[src/rtl/mips_ctrl_pkg.sv]
// Shared definitions for the multi-cycle MIPS control FSM: state encoding,
// opcode constants and the datapath mux-select encodings.
package mips_ctrl_pkg;

  typedef enum logic [3:0] {
    S_IDLE     = 4'd0,
    S_FETCH    = 4'd1,
    S_DECODE   = 4'd2,
    S_MEM_ADDR = 4'd3,
    S_MEM_RD   = 4'd4,
    S_MEM_WB   = 4'd5,
    S_MEM_WR   = 4'd6,
    S_EXEC     = 4'd7,
    S_R_WB     = 4'd8,
    S_BRANCH   = 4'd9,
    S_JUMP     = 4'd10,
    S_ADDI_EX  = 4'd11,
    S_ADDI_WB  = 4'd12
  } state_e;

  localparam logic [5:0] OP_RTYPE = 6'h00;
  localparam logic [5:0] OP_LW    = 6'h23;
  localparam logic [5:0] OP_SW    = 6'h2B;
  localparam logic [5:0] OP_BEQ   = 6'h04;
  localparam logic [5:0] OP_J     = 6'h02;
  localparam logic [5:0] OP_ADDI  = 6'h08;

  typedef enum logic [1:0] {
    ALUB_RT      = 2'b00,
    ALUB_FOUR    = 2'b01,
    ALUB_IMM     = 2'b10,
    ALUB_IMM_SH2 = 2'b11
  } alu_src_b_e;

  typedef enum logic [1:0] {
    ALU_ADD   = 2'b00,
    ALU_SUB   = 2'b01,
    ALU_FUNCT = 2'b10
  } alu_op_e;

  typedef enum logic [1:0] {
    PC_ALU    = 2'b00,
    PC_ALUOUT = 2'b01,
    PC_JUMP   = 2'b10
  } pc_src_e;

  // Every datapath select and enable the FSM drives, in one bundle.
  typedef struct packed {
    logic       pc_write;
    logic       pc_write_cond;
    logic       i_or_d;
    logic       mem_read;
    logic       mem_write;
    logic       ir_write;
    logic       mem_to_reg;
    logic       reg_dst;
    logic       reg_write;
    logic       alu_src_a;
    alu_src_b_e alu_src_b;
    alu_op_e    alu_op;
    pc_src_e    pc_source;
  } ctrl_t;

  function automatic logic is_supported(input logic [5:0] op);
    return (op == OP_RTYPE) || (op == OP_LW) || (op == OP_SW) ||
           (op == OP_BEQ)   || (op == OP_J)  || (op == OP_ADDI);
  endfunction

endpackage

[src/rtl/mips_perf_counters.sv]
// Cycle and retired-instruction counters for the multi-cycle controller.
// Both wrap freely; cycles are not counted while the FSM sits in IDLE.
module mips_perf_counters #(
  parameter int CNT_W = 32
) (
  input  logic             clk,
  input  logic             rst_n,
  input  logic             in_idle,
  input  logic             retire,
  output logic [CNT_W-1:0] cycle_cnt,
  output logic [CNT_W-1:0] instr_cnt
);

  // NOTE: sequential state is written with non-blocking (<=) assignments so
  // every flop samples pre-edge values regardless of block ordering.
  always_ff @(posedge clk or negedge rst_n) begin
    if (!rst_n) begin
      cycle_cnt <= '0;
      instr_cnt <= '0;
    end else begin
      if (!in_idle) cycle_cnt <= cycle_cnt + CNT_W'(1);
      if (retire)   instr_cnt <= instr_cnt + CNT_W'(1);
    end
  end

endmodule

[src/rtl/mips_multicycle_ctrl.sv]
// Main control FSM of the multi-cycle MIPS datapath: Moore output decode with
// ready-gated PC/IR loads in FETCH, memory-ready stalls and perf counters.
module mips_multicycle_ctrl
  import mips_ctrl_pkg::*;
#(
  parameter int CNT_W = 32
) (
  input  logic             clk,
  input  logic             rst_n,
  input  logic [5:0]       opcode,
  input  logic             mem_ready,
  output logic             pc_write,
  output logic             pc_write_cond,
  output logic             i_or_d,
  output logic             mem_read,
  output logic             mem_write,
  output logic             ir_write,
  output logic             mem_to_reg,
  output logic             reg_dst,
  output logic             reg_write,
  output logic             alu_src_a,
  output logic [1:0]       alu_src_b,
  output logic [1:0]       alu_op,
  output logic [1:0]       pc_source,
  output logic             illegal_op,
  output logic [CNT_W-1:0] cycle_cnt,
  output logic [CNT_W-1:0] instr_cnt
);

  state_e state, next_state;
  ctrl_t  ctl;
  logic   retire;

  always_ff @(posedge clk or negedge rst_n) begin
    if (!rst_n) state <= S_IDLE;
    else        state <= next_state;
  end

  always_ff @(posedge clk or negedge rst_n) begin
    if (!rst_n)                                         illegal_op <= 1'b0;
    else if (state == S_DECODE && !is_supported(opcode)) illegal_op <= 1'b1;
  end

  // Outputs depend on state only (plus mem_ready in FETCH), so an async reset
  // drops every enable in the same instant the state returns to IDLE.
  always_comb begin
    // NOTE: every signal gets a default before the case so no path leaves
    // one unassigned, which would otherwise infer a latch.
    next_state = state;
    ctl        = '0;
    retire     = 1'b0;
    case (state)
      S_IDLE: next_state = S_FETCH;
      S_FETCH: begin
        ctl.mem_read  = 1'b1;
        ctl.alu_src_b = ALUB_FOUR;
        ctl.alu_op    = ALU_ADD;
        ctl.pc_source = PC_ALU;
        ctl.pc_write  = mem_ready;
        ctl.ir_write  = mem_ready;
        if (mem_ready) next_state = S_DECODE;
      end
      S_DECODE: begin
        ctl.alu_src_b = ALUB_IMM_SH2;
        case (opcode)
          OP_LW, OP_SW: next_state = S_MEM_ADDR;
          OP_RTYPE:     next_state = S_EXEC;
          OP_BEQ:       next_state = S_BRANCH;
          OP_J:         next_state = S_JUMP;
          OP_ADDI:      next_state = S_ADDI_EX;
          default:      next_state = S_FETCH;
        endcase
      end
      S_MEM_ADDR: begin
        ctl.alu_src_a = 1'b1;
        ctl.alu_src_b = ALUB_IMM;
        next_state    = (opcode == OP_SW) ? S_MEM_WR : S_MEM_RD;
      end
      S_MEM_RD: begin
        ctl.i_or_d   = 1'b1;
        ctl.mem_read = 1'b1;
        if (mem_ready) next_state = S_MEM_WB;
      end
      S_MEM_WB: begin
        ctl.reg_write  = 1'b1;
        ctl.mem_to_reg = 1'b1;
        retire         = 1'b1;
        next_state     = S_FETCH;
      end
      S_MEM_WR: begin
        ctl.i_or_d    = 1'b1;
        ctl.mem_write = 1'b1;
        if (mem_ready) begin
          retire     = 1'b1;
          next_state = S_FETCH;
        end
      end
      S_EXEC: begin
        ctl.alu_src_a = 1'b1;
        ctl.alu_src_b = ALUB_RT;
        ctl.alu_op    = ALU_FUNCT;
        next_state    = S_R_WB;
      end
      S_R_WB: begin
        ctl.reg_write = 1'b1;
        ctl.reg_dst   = 1'b1;
        retire        = 1'b1;
        next_state    = S_FETCH;
      end
      S_BRANCH: begin
        ctl.alu_src_a     = 1'b1;
        ctl.alu_src_b     = ALUB_RT;
        ctl.alu_op        = ALU_SUB;
        ctl.pc_write_cond = 1'b1;
        ctl.pc_source     = PC_ALUOUT;
        retire            = 1'b1;
        next_state        = S_FETCH;
      end
      S_JUMP: begin
        ctl.pc_write  = 1'b1;
        ctl.pc_source = PC_JUMP;
        retire        = 1'b1;
        next_state    = S_FETCH;
      end
      S_ADDI_EX: begin
        ctl.alu_src_a = 1'b1;
        ctl.alu_src_b = ALUB_IMM;
        next_state    = S_ADDI_WB;
      end
      S_ADDI_WB: begin
        ctl.reg_write = 1'b1;
        retire        = 1'b1;
        next_state    = S_FETCH;
      end
      default: next_state = S_IDLE;
    endcase
  end

  assign pc_write      = ctl.pc_write;
  assign pc_write_cond = ctl.pc_write_cond;
  assign i_or_d        = ctl.i_or_d;
  assign mem_read      = ctl.mem_read;
  assign mem_write     = ctl.mem_write;
  assign ir_write      = ctl.ir_write;
  assign mem_to_reg    = ctl.mem_to_reg;
  assign reg_dst       = ctl.reg_dst;
  assign reg_write     = ctl.reg_write;
  assign alu_src_a     = ctl.alu_src_a;
  assign alu_src_b     = ctl.alu_src_b;
  assign alu_op        = ctl.alu_op;
  assign pc_source     = ctl.pc_source;

  mips_perf_counters #(.CNT_W(CNT_W)) u_perf (
    .clk       (clk),
    .rst_n     (rst_n),
    .in_idle   (state == S_IDLE),
    .retire    (retire),
    .cycle_cnt (cycle_cnt),
    .instr_cnt (instr_cnt)
  );

endmodule

[config.mk]
export PLATFORM = asap7
export DESIGN_NAME = mips_multicycle_ctrl
export DESIGN_NICKNAME = d
export VERILOG_FILES = /design/src/rtl/mips_ctrl_pkg.sv /design/src/rtl/mips_perf_counters.sv /design/src/rtl/mips_multicycle_ctrl.sv
export SDC_FILE = /design/constraint.sdc
export NUM_CORES = 1
export LEC_CHECK = 0
export BUFFER_PORTS_ARGS = -buffer_cell BUFx2_ASAP7_75t_R
export CAP_MARGIN = 5
export CORE_AREA = 1 1 12.2 12.4
export CORNER = TC
export CTS_BUF_LIST = BUFx8_ASAP7_75t_R
export DETAILED_ROUTE_END_ITERATION = 10
export DIE_AREA = 0 0 13.2 13.4
export PLACE_DENSITY = 0.67
export REMOVE_ABC_BUFFERS = 1
export SLEW_MARGIN = 20
export SYNTH_ARGS = -nofsm -noshare
export SYNTH_HDL_FRONTEND = slang
export SYNTH_SLANG_ARGS = --single-unit
[constraint.sdc]
# times in ps, capacitances in fF
create_clock -name clk -period 400 [get_ports clk]
set_clock_uncertainty 10 [all_clocks]
set_input_delay 80 -clock clk [delete_from_list [all_inputs] [get_ports clk]]
set_output_delay 80 -clock clk [all_outputs]
set_load 10 [all_outputs]
==> results.yml <==
run_status:
  status: "complete, no violations"
worst_setup_path:
  cp_slowest_stage_delay_ps: 79
  cp-startpoint: "state[3]"
  cp.depth: 5
  endpoint: "pc_write"
  r2r-end: "u_perf.instr_cnt[24]"
  critPathTopFamily: "simple AND/OR/NAND/NOR gates"
  reg2reg_depth: 6
  critPathArrivalTime_ps: 285
  cp_common_cell: "AND2x2"
  startpoint_type: "flip-flop"
  worst_ep_required_time_ps: 310
  timing.rr.start: "u_perf.instr_cnt[6]"
  crit_buf_inv: 2
  worstSetupEndpointType: "primary output"
  cpMaxStageDelayCell: "DFFASRHQNx1"
  rrSetupSlack_ps: 32
  crit_type: "reg -> out"
  worst-path-max-fanout: 7
  crit_chain: "INVx1 -> AND2x2 -> AND2x2 -> OR2x2 -> BUFx2"
power:
  cellLeakagePower_nw: 55.6
  power.density_nw_per_um2: 11100
  worst_ir_drop_vdd_mv: 5.82
synthesis:
  yosys.area.top_type: "DFFASRHQNx1"
  async_flop_share_pct: 100
  ys_dominant_reg_cell: "DFFASRHQNx1"
  syn_inst: 377
  synthTopCellsByCount: "INVx1, DFFASRHQNx1, XNOR2x2"
  ys_warn_count: 1
  synthDistinctLibCells: 25
  synth_top_cell_area_share_pct: 47.6
  post-synth-top-count-cell: "INVx1"
  ys_seq_area_share_pct: 47.6
  synthTopCellsByArea: "DFFASRHQNx1, XNOR2x2, INVx1"
  ys_seq_elements: 69
  syn_area_per_cell_um2: 0.146
  syn_area_um2: 55.0
grt:
  grt_usage_pct: 7.32
  grt_pass1_vias: 3702
  grt_pass1_wl_um: 1710
  grt_max_degree: 37
  grt_overflow: 0
die:
  die_area_um2: 177
  core_region_area_um2: 123
  die_x_um: 13.2
  rows: 41
  die_y_um: 13.4
  ios: 90
  start_util_pct: 44.6
clock_network:
  postCtsResizedCells: 0
  cts.path.max_buffers: 2
  hold_buffers: 0
  cts_sinks: 69
  cts.clk_slew.worst_paths_ps: 15
  htreeDepth: 3
  cts_tree: "built"
  clkLatencyLatePin_ps: 52
  cts-root-buf: "BUFx8"
  cts_buffers: 9
timing:
  whs_ps: 41.3
  post-route-min-period_ps: 375
  finalHoldViolCount: 0
  max_freq_mhz: 2670
  drv_slew: 0
  period_share_pct: 93.7
  rsz0062_at_grt: "no"
  finalSetupTns_ps: 0
  final-setup-viol-count: 0
  slew_headroom_pct: 48.8
  tightest_slew_ps: 164
placement:
  dp_hpwl_um: 810
  place_congestion: 0.540
  port_buffers: 89
layout:
  diodes: 0
  fillers: 645
  layout-drive-gt1-share_pct: 39.1
  syn_to_final_growth_pct: 26.3
  regArea_um2: 26.2
  fin_nets: 557
  multi_input_area_um2: 24.5
drt:
  routedWlPerCell_um: 1.66
  wl_m2_um: 410
  drcViolationCount: 0
  drtIter0Drc: 56
  wl_m4_um: 90
  via_per_inst: 6.09
  dr_total_vias: 3864
  firstDrtPassIters: 3
  routed_wl_um: 1060
  dr_wl_m3_um: 515
  ant_nets: 0
run:
  drv_cap: 0
worst_hold_path:
  hold_path.class: "in -> async"
## worst reg2reg max path, stage by stage, from the launching register on
cell	delay, ps
DFFASRHQNx1	65
OR4x1	50
OR5x1	60
OR2x2	30
OR4x1	61
OR5x1	61
XNOR2x1	15
## through the flow
| stage | total power, mW | instance area [µm²] | cells | util [%] | worst slack (ps) |
|---|---|---|---|---|---|
| after floorplan | 0.515 | 57.0 | 433 | - | 22.0 |
| after global placement | 0.595 | 66.8 | 614 | 54.3 | 33.7 |
| after detailed placement | 0.598 | 66.8 | 614 | 54.3 | 29.0 |
| after CTS | 0.768 | 69.0 | 630 | 56.0 | 6.85 |
| after global routing | 0.797 | 69.4 | 635 | 56.4 | 14.9 |
| final | 0.771 | 69.4 | 635 | 56.4 | 25.2 |
## state kept, by name, summed over array words and instances, names as in the netlist
register	cells
u_perf.instr_cnt	32
illegal_op	1
state	4
u_perf.cycle_cnt	32
## cell type report
class / instances / share of cell area (%)
Sequential cell: 69 / 37.7
Inverter: 75 / 4.74
Multi-Input combinational cell: 220 / 35.3
Clock buffer: 10 / 2.52
Tap cell: 82 / 3.44
Clock inverter: 6 / 0.651
Tie cell: 69 / 4.35
Timing Repair Buffer: 104 / 11.3
## per-layer routing
metal	track usage [%]	vias up	share of wire, %
M6	0	0	0
M2	16.1	2123	39
M1	-	1482	-
M7	0	-	0
M3	14.4	209	49
M5	3.07	0	3.6
M4	2.56	50	8.5
## repair_timing
item	in CTS	in global routing
setup buffers	0	5
hold endpoints to repair	0	0
setup endpoints to repair	0	1
## power breakdown
group          switching (mW)  internal [mW]  total, mW
sequential             0.0282          0.181      0.209
clock                  0.0783         0.0903      0.169
combinational           0.252          0.142      0.394
total                   0.358          0.413      0.771
## logic make-up (layout without fill, tap and decap cells)
| kind of cell | after synthesis | in the layout | share of synthesized area, % |
|---|---|---|---|
| xor+xnor | 51 | 51 | 15.0 |
| compound gates | 40 | 40 | 7.67 |
| simple gates | 129 | 129 | 22.0 |
| other cells | 1 | 69 | 0.0796 |
| buf+inv | 87 | 195 | 7.72 |
| flops | 69 | 69 | 47.6 |
## worst min-delay path by stage
stage,start,end
final,rst_n,u_perf.instr_cnt[31]
after global routing,rst_n,u_perf.instr_cnt[31]
after CTS,rst_n,u_perf.instr_cnt[31]
after detailed placement,u_perf.cycle_cnt[24],u_perf.cycle_cnt[24]
after global placement,u_perf.cycle_cnt[24],u_perf.cycle_cnt[24]
after floorplan,rst_n,illegal_op
## placed cells by master (no fill, tap or decap), types with 6 or more instances in the layout
| cell type | Yosys | routed |
|---|---|---|
| AND2x2 | 20 | 20 |
| AND3x1 | 9 | 9 |
| AO21x1 | 13 | 13 |
| AOI21x1 | 6 | 6 |
| BUFx2 | 11 | 89 |
| BUFx3 | 0 | 14 |
| BUFx8 | 0 | 10 |
| DFFASRHQNx1 | 69 | 69 |
| INVx1 | 74 | 74 |
| NOR2x1 | 15 | 15 |
| OA21x2 | 9 | 9 |
| OAI21x1 | 7 | 7 |
| OR2x2 | 17 | 17 |
| OR3x1 | 29 | 29 |
| OR4x1 | 27 | 27 |
| OR5x1 | 7 | 7 |
| TIEHIx1 | 1 | 69 |
| XNOR2x2 | 46 | 46 |
Power figures use the tool's default switching activity.
